**src/rtl/fetch_unit.sv**
```systemverilog
// Instruction fetch stage: issues one-outstanding imem requests, applies branch predictions and
// buffers returned 4-wide groups in a 2-entry queue feeding the IF/ID register.
module fetch_unit #(
  parameter logic [15:0] RESET_PC = 16'h0000,
  parameter logic [15:0] NOP_INST = 16'h0000
) (
  input  logic        clk,
  input  logic        rst_n,
  input  logic        stall,
  input  logic        mis_pred,
  input  logic [15:0] redirect_pc,
  output logic        imem_req,
  output logic [15:0] imem_addr,
  input  logic        imem_rvalid,
  input  logic [63:0] imem_rdata,
  input  logic [3:0]  bp_taken,
  input  logic [15:0] bp_target,
  output logic [63:0] pc_to_dec,
  output logic [63:0] inst_to_dec,
  output logic [63:0] recv_pc_to_dec,
  output logic [3:0]  pred_result_to_dec
);

  typedef enum logic [1:0] {StIdle, StWait, StDiscard} state_e;

  state_e      state_q, state_d;
  logic [15:0] fetch_pc_q, fetch_pc_d;
  logic [15:0] req_addr_q;
  logic [15:0] tag_base_q;
  logic [3:0]  tag_pred_q;
  logic [1:0]  count_q, count_d;

  logic [63:0] q_pc_q   [2];
  logic [63:0] q_inst_q [2];
  logic [63:0] q_recv_q [2];
  logic [3:0]  q_pred_q [2];
  logic [63:0] q_pc_d   [2];
  logic [63:0] q_inst_d [2];
  logic [63:0] q_recv_d [2];
  logic [3:0]  q_pred_d [2];

  logic        pop, push, issue;
  logic [1:0]  cnt_after_pop, cnt_after_both;
  logic [3:0]  bp_first;
  logic [63:0] new_pc, new_inst, new_recv;

  assign pop            = ~mis_pred & ~stall & (count_q != 2'd0);
  assign push           = ~mis_pred & (state_q == StWait) & imem_rvalid;
  assign cnt_after_pop  = count_q - {1'b0, pop};
  assign cnt_after_both = cnt_after_pop + {1'b0, push};
  assign issue          = ~mis_pred &
                          (((state_q == StIdle) & (cnt_after_pop <= 2'd1)) |
                           (push & (cnt_after_both <= 2'd1)));

  // Isolate the lowest taken slot; later slots in the group are killed.
  assign bp_first  = bp_taken & (~bp_taken + 4'd1);

  assign imem_req  = issue | (state_q != StIdle);
  assign imem_addr = issue ? fetch_pc_q : req_addr_q;

  always_comb begin
    logic killed;
    killed   = 1'b0;
    new_pc   = '0;
    new_inst = '0;
    new_recv = '0;
    for (int i = 0; i < 4; i++) begin
      new_pc[16*i +: 16]   = tag_base_q + 16'(i);
      new_recv[16*i +: 16] = tag_base_q + 16'(i + 1);
      new_inst[16*i +: 16] = killed ? NOP_INST : imem_rdata[16*i +: 16];
      killed               = killed | tag_pred_q[i];
    end
  end

  always_comb begin
    state_d    = state_q;
    fetch_pc_d = fetch_pc_q;
    unique case (state_q)
      StIdle: begin
        if (issue) state_d = StWait;
      end
      StWait: begin
        if (imem_rvalid) state_d = issue ? StWait : StIdle;
        else if (mis_pred) state_d = StDiscard;
      end
      StDiscard: begin
        if (imem_rvalid) state_d = StIdle;
      end
      default: state_d = StIdle;
    endcase

    if (mis_pred) begin
      fetch_pc_d = redirect_pc;
    end else if (issue) begin
      fetch_pc_d = (|bp_taken) ? bp_target : fetch_pc_q + 16'd4;
    end
  end

  always_comb begin
    q_pc_d   = q_pc_q;
    q_inst_d = q_inst_q;
    q_recv_d = q_recv_q;
    q_pred_d = q_pred_q;
    count_d  = count_q;
    if (mis_pred) begin
      count_d = 2'd0;
    end else begin
      if (pop) begin
        q_pc_d[0]   = q_pc_q[1];
        q_inst_d[0] = q_inst_q[1];
        q_recv_d[0] = q_recv_q[1];
        q_pred_d[0] = q_pred_q[1];
      end
      // The free slot is the one just past the surviving entries.
      if (push) begin
        q_pc_d[cnt_after_pop[0]]   = new_pc;
        q_inst_d[cnt_after_pop[0]] = new_inst;
        q_recv_d[cnt_after_pop[0]] = new_recv;
        q_pred_d[cnt_after_pop[0]] = tag_pred_q;
      end
      count_d = cnt_after_both;
    end
  end

  always_ff @(posedge clk) begin
    if (!rst_n) begin
      state_q    <= StIdle;
      fetch_pc_q <= RESET_PC;
      req_addr_q <= RESET_PC;
      tag_base_q <= RESET_PC;
      tag_pred_q <= 4'd0;
      count_q    <= 2'd0;
    end else begin
      state_q    <= state_d;
      fetch_pc_q <= fetch_pc_d;
      count_q    <= count_d;
      if (issue) begin
        req_addr_q <= fetch_pc_q;
        tag_base_q <= fetch_pc_q;
        tag_pred_q <= bp_first;
      end
    end
  end

  // Entry payload needs no reset; count_q masks stale contents.
  always_ff @(posedge clk) begin
    q_pc_q   <= q_pc_d;
    q_inst_q <= q_inst_d;
    q_recv_q <= q_recv_d;
    q_pred_q <= q_pred_d;
  end

  always_comb begin
    if (count_q != 2'd0) begin
      pc_to_dec          = q_pc_q[0];
      inst_to_dec        = q_inst_q[0];
      recv_pc_to_dec     = q_recv_q[0];
      pred_result_to_dec = q_pred_q[0];
    end else begin
      pc_to_dec          = '0;
      inst_to_dec        = {4{NOP_INST}};
      recv_pc_to_dec     = '0;
      pred_result_to_dec = 4'd0;
    end
  end

endmodule

```
**config.mk**
```make
export PLATFORM = asap7
export DESIGN_NAME = fetch_unit
export DESIGN_NICKNAME = d
export VERILOG_FILES = /design/src/rtl/fetch_unit.sv
export SDC_FILE = /design/constraint.sdc
export NUM_CORES = 1
export LEC_CHECK = 0
export BUFFER_PORTS_ARGS = -buffer_cell BUFx2_ASAP7_75t_R
export CAP_MARGIN = 20
export CORE_MARGIN = 2.5
export CORE_UTILIZATION = 40
export CORNER = BC
export CTS_CLUSTER_DIAMETER = 15
export CTS_CLUSTER_SIZE = 16
export DETAILED_ROUTE_END_ITERATION = 12
export PLACE_DENSITY_LB_ADDON = 0.2
export SYNTH_ARGS = -nofsm -noshare
export SYNTH_HDL_FRONTEND = slang
export SYNTH_SLANG_ARGS = --single-unit
```
**constraint.sdc**
```tcl
# times in ps, capacitances in fF
create_clock -name clk -period 599 [get_ports clk]
set_input_delay 59.9 -clock clk [delete_from_list [all_inputs] [get_ports clk]]
set_output_delay 59.9 -clock clk [all_outputs]
set_load 1 [all_outputs]
```
Word level (Yosys, flattened, before mapping)
Index checks and enable logic that the tools add are counted.
Word-level totals
  bits in registers: 448
Operators by class
  $add $sub $neg: 8
  $lt $le $gt $ge: 4
  equal/unequal tests: 5
  multiplexer cells: 37
  bitwise operators: 17
  reduce and logical (&&, ||, !) cells: 9
Operator list (number)
  two-way mux 64 bit: 10
  bitwise mux 128 bit: 3
  two-way mux 128 bit: 3
  two-way mux 16 bit: 7
  demux 64 bit (select 1 bit): 1
  adder 16 x 2 -> 16 bit (second input constant): 2
  adder 16 x 3 -> 16 bit (second input constant): 2
  adder 16 x 1 -> 16 bit (second input constant): 1
  two-way mux 4 bit: 4
  bitwise mux 8 bit: 1
  two-way mux 2 bit: 4
  two-way mux 8 bit: 1
  AND 1 bit: 7
  one-hot mux 2 bit (3 select lines): 1
  nonzero test 2 bit: 3
  adder 4 x 1 -> 4 bit (second input constant): 1
  AND 4 bit: 1
  demux 4 bit (select 1 bit): 1
  less-or-equal comparator 2 x 1 -> 1 bit (second input constant): 2
  != test 2 bit (second input constant): 2
  NOT 4 bit: 1
  OR 1 bit: 4
  OR reduction 4 bit: 1
  != test 3 bit (second input constant): 1
  14 further kinds: 16

Depth between registers and ports, before layout
Gate-level depths: netlist of run 1.
  word-level depth: 12
  mapped depth: 10
  depth with buffers taken out: 5

Least setup slack after synthesis of run 1
OpenSTA, ideal clock, no wires.
  path kind: input port to output port
  start: input port mis_pred
  end: output port imem_addr[10]
  arrival: 209.6 ps
  path slack: 329.5 ps
  stages: 8
  buffers on the path: 3
  cell sequence: NOR2x1 -> AO21x1 -> BUFx3 -> AND2x2 -> OA21x2 -> BUFx3 -> BUFx2 -> OA21x2
Between the ends
  longest elaborated chain between the ends: 10
  elaborated cells on any way between the ends: 14
Ends and longest elaborated chain
  from (decl): line 10  | input logic mis_pred,
  NOT 1 bit (no source line) (*)
  AND 1 bit (2 in a row): line 47  | assign pop = ~mis_pred & ~stall & (count_q != 2'd0);
  subtractor 2 x 1 -> 2 bit: line 49  | assign cnt_after_pop = count_q - {1'b0, pop};
  adder 2 x 1 -> 2 bit: line 50  | assign cnt_after_both = cnt_after_pop + {1'b0, push};
  less-or-equal comparator 2 x 1 -> 1 bit: line 53  | (push & (cnt_after_both <= 2'd1)));
  AND 1 bit: line 53
  OR 1 bit: line 52  | (((state_q == StIdle) & (cnt_after_pop <= 2'd1)) |
  AND 1 bit (*): line 51  | assign issue = ~mis_pred &
  two-way mux 16 bit (*)
  to (decl): line 13  | output logic [15:0] imem_addr,
Every way passes the cells marked *; elsewhere a longest branch is shown, timed or not.

Final worst setup path of run 1
  start: input port mis_pred
  end: output port imem_addr[15]
The elaborated chain is that of the path after synthesis.

==> impl_metrics.py, run 1 <==
metrics = {
    "cts": {
        "postCtsSetupRepairBufs": 0,
        "cts_hold_buf": 17,
        "cts_root_buf": "BUFx8",
        "cts_tree": "built",
        "cts_inserted_buffers": 25,
        "cts_resized": 0,
        "clkSlewWorstSetupHoldPaths_ps": 14,
        "clockBufferDepth": 3,
        "cts_sinks": 344,
        "cts-htree-levels": 1,
        "insertion_delay_ps": 75,
    },
    "synthesis": {
        "ys_types": 37,
        "synthXorXnorAreaFrac": 0.0283,
        "synth_ff_type": "DFFHQNx1",
        "synth_comb_area_leader": "compound AO/OA/AOI/OAI gates",
        "synth_fa_ha_area_frac": 0,
        "syn_avg_cell_area_um2": 0.125,
        "ys_top_cells_by_area": "DFFHQNx1 (40%), OA211x2 (8.5%), NAND2x1 (6.0%)",
        "ys_seq_elements": 344,
        "syn_nets": 2136,
        "yosys.area_share.simple": 0.229,
        "yosysWarningCount": 1,
        "synth-seq-area-share": 0.395,
        "synth_compound_area_frac": 0.240,
        "ys_top_cells_by_count": "DFFHQNx1 (344), INVx1 (205), OA211x2 (185)",
        "synth_top_cell_by_area": "DFFHQNx1",
        "syn_inst": 2031,
        "synth_most_common_cell": "DFFHQNx1",
        "async_flop_share": 0,
        "synth_area_um2": 254,
        "synth_top_area_frac": 0.395,
    },
    "critical_path": {
        "cp.required_ps": 539,
        "worstSetupPathType": "in2out",
        "start_kind": "primary input",
        "path_max_fanout": 48,
        "crit_arrival_ps": 363,
        "cp-end-kind": "primary output",
    },
    "power_and_ir_drop": {
        "power_frac_clock": 0.295,
        "p_int_w": 0.00174,
        "power.density_nw_per_um2": 8440,
        "p_comb_frac": 0.203,
        "p_switching_w": 0.000601,
        "ir_worst_vdd_v": 0.00345,
        "swShare": 0.256,
        "leakage_nw": 180,
        "p_seq_frac": 0.502,
    },
    "placed_design": {
        "dpl.hpwl_um": 4590,
        "gp_congestion": 0.545,
        "io_buffer_count": 317,
        "dpl-instance-area_um2": 268,
    },
    "timing": {
        "rsz0062_at_grt": "false",
        "hold_viol_final": 0,
        "fmax_mhz": 2360,
        "fin_skew_ps": 8.50,
        "post-route-period-util": 0.706,
        "relSlewSlack": 0.328,
        "setup_viol": 0,
        "finalCriticalPeriod_ps": 423,
        "worstMarginPinSlew_ps": 215,
        "tns_ps": 0,
        "slew_violations": 0,
    },
    "detailed_routing": {
        "drt_first_pass_iters": 4,
        "vias": 18055,
        "detail-route-antenna-nets": 0,
        "viasPerCell": 7.45,
        "post_drt_wl_per_cell_um": 2.75,
        "drt_wl_total_um": 6670,
        "drt_first_iter_violations": 395,
        "drcViolationCount": 0,
    },
    "layout": {
        "nets": 2298,
        "layout-drive-gt1-share": 0.429,
        "antenna_cells": 0,
        "design_area_um2": 278,
        "area_growth_pct": 9.42,
        "fillCellCount": 3178,
    },
    "status": {
        "status": "complete, no violations",
    },
    "die": {
        "die_h_um": 30.2,
        "coreArea_um2": 624,
        "die_x_um": 30.2,
        "die_area_um2": 911,
        "rows": 92,
        "initial_core_util": 0.407,
        "ios": 318,
    },
    "grt": {
        "grt_max_degree": 90,
        "grt_first_pass_wirelength_um": 9740,
        "grt_pass1_vias": 16504,
        "overflow": 0,
        "gr-usage-all-layers": 0.0837,
    },
    "hold_path": {
        "min_path_type": "in2reg",
    },
    "run": {
        "max_cap_violations": 0,
    },
}
## cell usage in the layout (no fill, tap or decap), types with 2 or more instances in the layout
| cell | n |
|---|---|
| OR3x2 | 3 |
| OR2x2 | 44 |
| OA211x2 | 185 |
| XNOR2x2 | 33 |
| AO32x1 | 5 |
| AO21x1 | 165 |
| OAI21x1 | 13 |
| AOI211x1 | 2 |
| BUFx8 | 3 |
| OR3x1 | 31 |
| AND3x1 | 100 |
| AO211x2 | 16 |
| AO221x1 | 5 |
| INVx1 | 205 |
| OR5x1 | 2 |
| OR4x2 | 3 |
| NOR2x1 | 155 |
| XNOR2x1 | 8 |
| NOR3x1 | 2 |
| XOR2x2 | 3 |
| AO21x2 | 92 |
| BUFx16f | 22 |
| BUFx2 | 334 |
| DFFHQNx1 | 344 |
| BUFx3 | 11 |
| OR4x1 | 14 |
| BUFx6f | 10 |
| OA21x2 | 63 |
| AND4x1 | 10 |
| NAND2x1 | 175 |
| AOI21x1 | 14 |
| AND2x2 | 111 |
## power by group through the flow
stage	Sequential (W)	Combinational, W	Clock [W]
finish	0.00118	0.000475	0.000692
detailed placement	0.00120	0.000470	0
CTS	0.00118	0.000476	0.000701
global route	0.00118	0.000495	0.000726
floorplan	0.00118	0.000429	0
global placement	0.00120	0.000466	0
## per-stage QoR
step | total power, W | hold WS (ps) | utilization | std cells | setup WS [ps]
finish | 0.00234 | 5.65 | 0.445 | 2424 | 176
global route | 0.00240 | 2.14 | 0.445 | 2424 | 172
CTS | 0.00235 | 2.56 | 0.445 | 2424 | 186
detailed placement | 0.00167 | 36.7 | 0.430 | 2380 | 195
global placement | 0.00167 | 35.4 | 0.430 | 2380 | 196
floorplan | 0.00161 | 34.7 | - | 2031 | 329
## final timing paths
| path | startpoint | depth (start not counted) | to | slack (ps) |
|---|---|---|---|---|
| worst max register to register | count_q[0] | 5 | q_recv_q[115] | 237 |
| worst min register to register | q_pc_q[17] | 1 | q_pc_q[17] | 37 |
| worst min-delay path | imem_rdata[26] | 3 | q_inst_q[26] | 6 |
| worst max-delay path | mis_pred | 7 | imem_addr[15] | 176 |
## logic make-up after synthesis
group / Yosys count
AND/OR/NAND/NOR: 655
AO/OA/AOI/OAI: 563
buffers and inverters: 425
flip-flops: 344
XOR/XNOR: 44
## flip-flops by register name, indices dropped and copies added (netlist names)
register    count
q_pred_q        8
q_inst_q      128
count_q         2
q_pc_q         42
q_recv_q      110
fetch_pc_q     16
req_addr_q     16
tag_pred_q      4
tag_base_q     16
state_q         2
## layer usage
layer / wire length [um] / global-route usage
M2: 2670 / 0.194
M3: 2970 / 0.160
M4: 721 / 0.0335
M5: 308 / 0.0210
M6: 0 / 0
M7: 0 / 0
## cell type report
type | count | area [um^2] | area share
flip-flops and latches | 344 | 100 | 0.361
clock buffers | 25 | 7.58 | 0.0273
multi-input cells | 1262 | 127 | 0.456
inverters | 205 | 8.97 | 0.0323
clock inverters | 2 | 0.758 | 0.00273
repair buffers | 355 | 26.8 | 0.0964
well taps | 231 | 6.74 | 0.0243
## critical path, stage by stage
cell and delay [ps]:
BUFx2 13, BUFx3 37, OR4x2 55, AOI21x1 43, OA21x2 64, OA21x2 31, BUFx2 14
Power figures use the tool's default switching activity.
==> run 2, diff against run 1 <==
==> constraint.sdc (replaced) <==
# times in ps, capacitances in fF
create_clock -name clk -period 423 [get_ports clk]
set_input_delay 42.3 -clock clk [delete_from_list [all_inputs] [get_ports clk]]
set_output_delay 42.3 -clock clk [all_outputs]
set_load 1 [all_outputs]
==> impl_metrics.py, run 2 (synthesis results as in run 1) <==
metrics = {
    "status": {
        "status": "complete, no violations",
    },
    "timing": {
        "fmax_mhz": 2610,
        "rsz0062_at_grt": "false",
        "worstMarginPinSlew_ps": 230,
        "setup_viol": 0,
        "hold_viol_final": 0,
        "finalCriticalPeriod_ps": 383,
        "tns_ps": 0,
        "fin_skew_ps": 7.73,
        "post-route-period-util": 0.905,
        "relSlewSlack": 0.282,
        "slew_violations": 0,
    },
    "cts": {
        "clkSlewWorstSetupHoldPaths_ps": 12,
        "cts_sinks": 344,
        "insertion_delay_ps": 74,
        "cts_root_buf": "BUFx8",
        "clockBufferDepth": 3,
        "cts_inserted_buffers": 25,
        "cts_resized": 0,
        "cts-htree-levels": 1,
        "cts_tree": "built",
    },
    "critical_path": {
        "critical_path.slowest_cell": "DFFHQNx1",
        "cp.required_ps": 381,
        "start_kind": "flip-flop",
        "startpoint": "count_q[0]",
        "worstSetupPathType": "reg2out",
        "r2r-end": "q_recv_q[117]",
        "crit_chain": "AND2x4 > BUFx3 > NOR2x1 > BUFx2",
        "path_max_fanout": 42,
        "crit_arrival_ps": 341,
        "cp-end-kind": "primary output",
        "max_stage_delay_ps": 57,
        "rrSetupSlack_ps": 114,
        "worstRegToRegCells": 5,
        "r2r_start": "count_q[0]",
    },
    "hold_path": {
        "min_to": "q_inst_q[63]",
        "min_from": "imem_rdata[63]",
        "holdPathStages": 4,
        "min_path_type": "in2reg",
    },
    "layout": {
        "largest-register": "q_inst_q",
        "antenna_cells": 0,
        "top_regs": "q_inst_q (128), q_recv_q (110), q_pc_q (42)",
        "largest_reg_flops": 128,
        "final_cell_mix": "BUFx2 (429), DFFHQNx1 (344), INVx1 (205), OA211x2 (185), NAND2x1 (175)",
        "nets": 2400,
        "layout_commonest_cell": "BUFx2",
        "area_growth_pct": 12.2,
        "layout-drive-gt1-share": 0.454,
    },
    "die": {
        "coreArea_um2": 624,
        "die_area_um2": 911,
        "rows": 92,
        "die_h_um": 30.2,
        "initial_core_util": 0.407,
        "die_x_um": 30.2,
        "ios": 318,
    },
    "power_and_ir_drop": {
        "finalPower_w": 0.00333,
        "ir_worst_vdd_v": 0.00392,
        "power.density_nw_per_um2": 11700,
        "leakage_nw": 185,
    },
    "grt": {
        "grt_max_degree": 112,
        "overflow": 0,
        "grt_pass1_vias": 16932,
        "grt_first_pass_wirelength_um": 9910,
        "gr-usage-all-layers": 0.0849,
    },
    "detailed_routing": {
        "detail-route-antenna-nets": 0,
        "drt_first_pass_iters": 6,
        "drt_wl_total_um": 6740,
        "m2_length_um": 2740,
        "vias": 18518,
        "routed-wl-m3_um": 3050,
        "drt_first_iter_violations": 407,
        "post_drt_wl_per_cell_um": 2.67,
        "drcViolationCount": 0,
        "wl_m4_um": 690,
        "viasPerCell": 7.33,
    },
    "placed_design": {
        "dpl.hpwl_um": 4630,
        "gp_congestion": 0.553,
        "io_buffer_count": 317,
    },
    "run": {
        "max_cap_violations": 0,
    },
}
==> run 2: critical path: cells and delay by family, from the launching register on <==
family / cells / cell delay [ps]
buf+inv: 2 / 61
flops: 1 / 57
simple gates: 2 / 77
==> run 2: layout make-up <==
type                    count  area [um^2]
repair buffers            457         34.2
clock buffers              25         7.58
multi-input cells        1262          127
fillers                  3232          339
flip-flops and latches    344          100
inverters                 205         8.97
clock inverters             2        0.467
well taps                 231         6.74
==> run 2: how the worst max path moves through the flow <==
stage,endpoint,slack [ps],cells past startpoint
5_1_grt,recv_pc_to_dec[48],38,4
3_5_place_dp,q_inst_q[80],116,7
6_report,pc_to_dec[32],40,4
2_1_floorplan,imem_addr[10],183,7
4_1_cts,recv_pc_to_dec[48],53,4
3_3_place_gp,q_inst_q[88],113,7
==> run 2: what timing repair did <==
action | 4_1_cts | 5_1_grt
hold buffers | 111 | 1
setup buffers | 0 | 0
hold endpoints to repair | 139 | 1
==> run 2: metrics by stage <==
stage,util,area (um^2),hold slack (ps),setup slack (ps),cells
finish,0.457,285,3.37,40.0,2526
global route,0.457,285,-0.399,37.8,2526
CTS,0.457,285,0.264,52.5,2525
detailed placement,0.431,269,36.0,116,2387
global placement,0.431,269,35.6,113,2387
floorplan,-,254,34.7,183,2031
==> run 2: power by group <==
| part | switching (W) | internal (W) |
|---|---|---|
| clock | 0.000454 | 0.000516 |
| sequential | 0.000156 | 0.00151 |
| combinational | 0.000241 | 0.000451 |
| total | 0.000851 | 0.00248 |
==> run 2: per-layer routing <==
layer	track usage	part of all wire
M6	0	0
M4	0.0311	0.10
M7	0	0
M3	0.164	0.45
M2	0.200	0.41
M5	0.0178	0.039
==> run 3, diff against run 2 <==
--- a/config.mk
+++ b/config.mk
@@ -8,7 +8,7 @@
 export BUFFER_PORTS_ARGS = -buffer_cell BUFx2_ASAP7_75t_R
 export CAP_MARGIN = 20
 export CORE_MARGIN = 2.5
-export CORE_UTILIZATION = 40
+export CORE_UTILIZATION = 57
 export CORNER = BC
 export CTS_CLUSTER_DIAMETER = 15
 export CTS_CLUSTER_SIZE = 16
==> impl_metrics.py, run 3 (synthesis results as in run 1) <==
metrics = {
    "power_and_ir_drop": {
        "swShare": 0.262,
        "p_seq_frac": 0.552,
        "leakage_nw": 183,
        "power_frac_clock": 0.215,
        "p_comb_frac": 0.233,
        "power.density_nw_per_um2": 10600,
        "ir_worst_vdd_v": 0.00481,
        "p_int_w": 0.00222,
        "p_switching_w": 0.000787,
    },
    "layout": {
        "top_regs": "q_inst_q (128), q_recv_q (110), q_pc_q (42)",
        "seqCellArea_um2": 100,
        "antenna_cells": 0,
        "nets": 2442,
        "layout_commonest_cell": "BUFx2",
        "layout-drive-gt1-share": 0.464,
        "largest-register": "q_inst_q",
        "multi_input_area_um2": 127,
        "fillCellCount": 2271,
        "final_cell_mix": "BUFx2 (474), DFFHQNx1 (344), INVx1 (205), OA211x2 (185), NAND2x1 (175)",
        "area_growth_pct": 11.3,
        "largest_reg_flops": 128,
        "design_area_um2": 282,
    },
    "timing": {
        "worstMarginPinSlew_ps": 261,
        "rsz0062_at_grt": "false",
        "slew_violations": 0,
        "fmax_mhz": 2500,
        "relSlewSlack": 0.183,
        "hold_viol_final": 0,
        "fin_skew_ps": 8.67,
        "finalCriticalPeriod_ps": 400,
        "tns_ps": 0,
        "post-route-period-util": 0.945,
        "setup_viol": 0,
    },
    "detailed_routing": {
        "routed-wl-m3_um": 2900,
        "drt_first_pass_iters": 4,
        "drcViolationCount": 0,
        "viasPerCell": 7.57,
        "drt_wl_total_um": 6260,
        "detail-route-antenna-nets": 0,
        "post_drt_wl_per_cell_um": 2.51,
        "m2_length_um": 2340,
        "drt_first_iter_violations": 500,
        "wl_m4_um": 737,
        "vias": 18856,
    },
    "placed_design": {
        "gp_congestion": 0.574,
        "dpl.hpwl_um": 4240,
        "io_buffer_count": 317,
        "dpl-instance-area_um2": 266,
    },
    "grt": {
        "grt_pass1_vias": 16812,
        "overflow": 0,
        "grt_first_pass_wirelength_um": 9310,
        "grt_max_degree": 135,
        "gr-usage-all-layers": 0.104,
    },
    "hold_path": {
        "min_from": "bp_target[10]",
        "min_path_type": "in2reg",
    },
    "critical_path": {
        "cp-end-kind": "primary output",
        "crit_chain": "INVx1 > OR4x2 > AOI21x1 > OA21x2 > OA21x2 > BUFx2",
        "cp.required_ps": 381,
        "critical_path.slowest_cell": "OA21x2",
        "crit_arrival_ps": 357,
        "path_max_fanout": 48,
        "r2r_start": "state_q[1]",
        "crit_top_cell": "OA21x2",
        "startpoint": "state_q[1]",
        "start_kind": "flip-flop",
        "max_stage_delay_ps": 71,
        "worstSetupPathType": "reg2out",
    },
    "cts": {
        "cts_root_buf": "BUFx4",
        "cts-htree-levels": 1,
        "cts_inserted_buffers": 25,
        "postCtsSetupRepairBufs": 0,
        "clkSlewWorstSetupHoldPaths_ps": 16,
        "clockBufferDepth": 3,
        "insertion_delay_ps": 79,
        "cts_tree": "built",
        "cts_sinks": 344,
    },
    "die": {
        "die_area_um2": 681,
        "ios": 318,
        "initial_core_util": 0.580,
        "coreArea_um2": 438,
        "rows": 77,
        "die_x_um": 26.1,
        "die_h_um": 26.1,
    },
    "status": {
        "status": "complete, no violations",
    },
    "run": {
        "max_cap_violations": 0,
    },
}
[run 3: cell types whose count changed in the layout (fill, tap and decap cells not counted), sizes merged]
cell / change
BUF: +42
[run 3: cell type report]
cell class	instances	area share
inverter	205	0.0318
clock inverter	2	0.00139
tap	154	0.0159
clock buffer	25	0.0147
multi-input combinational	1262	0.448
sequential	344	0.355
timing repair buffer	499	0.133
[run 3: timing repair]
item / in CTS / in global routing
endpoints found under the hold margin: 141 / 30
resized for setup: 0 / 0
hold buffers: 131 / 26
[run 3: layer usage]
| metal | part of all wire | GRT usage |
|---|---|---|
| M7 | 0 | 0 |
| M6 | 0 | 0 |
| M4 | 0.12 | 0.0377 |
| M3 | 0.46 | 0.201 |
| M2 | 0.37 | 0.241 |
| M5 | 0.045 | 0.0249 |
[run 3: worst max-delay path, delay by kind of cell, from the launching register on]
family | cells | cell delay, ps
DFF | 1 | 53
AOI/OAI and AO/OA | 3 | 146
and+or+nand+nor | 1 | 39
buffers and inverters | 2 | 27
[run 3: power by group through the flow]
stage / sequential (W) / combinational (W) / clock (W)
finish: 0.00166 / 0.000701 / 0.000646
global route: 0.00167 / 0.000729 / 0.000682
CTS: 0.00166 / 0.000694 / 0.000649
detailed placement: 0.00170 / 0.000662 / 0
global placement: 0.00170 / 0.000654 / 0
floorplan: 0.00167 / 0.000607 / 0
[run 3: final timing paths]
| check | to | slack [ps] | depth (start not counted) |
|---|---|---|---|
| max | imem_addr[1] | 23 | 6 |
| min | fetch_pc_q[10] | 3 | 5 |
| max reg2reg | q_inst_q[74] | 116 | 6 |
| min reg2reg | q_pc_q[17] | 36 | 1 |
[run 3: per-stage QoR]
step	total power, W	cells	setup slack [ps]	hold slack [ps]	util
2_1_floorplan	0.00228	2031	183	34.7	-
3_3_place_gp	0.00236	2307	108	35.6	0.608
6_report	0.00301	2491	23.4	2.65	0.645
4_1_cts	0.00300	2465	28.4	0.0862	0.641
5_1_grt	0.00308	2491	10.3	0.0000486	0.645
3_5_place_dp	0.00236	2307	104	36.2	0.608
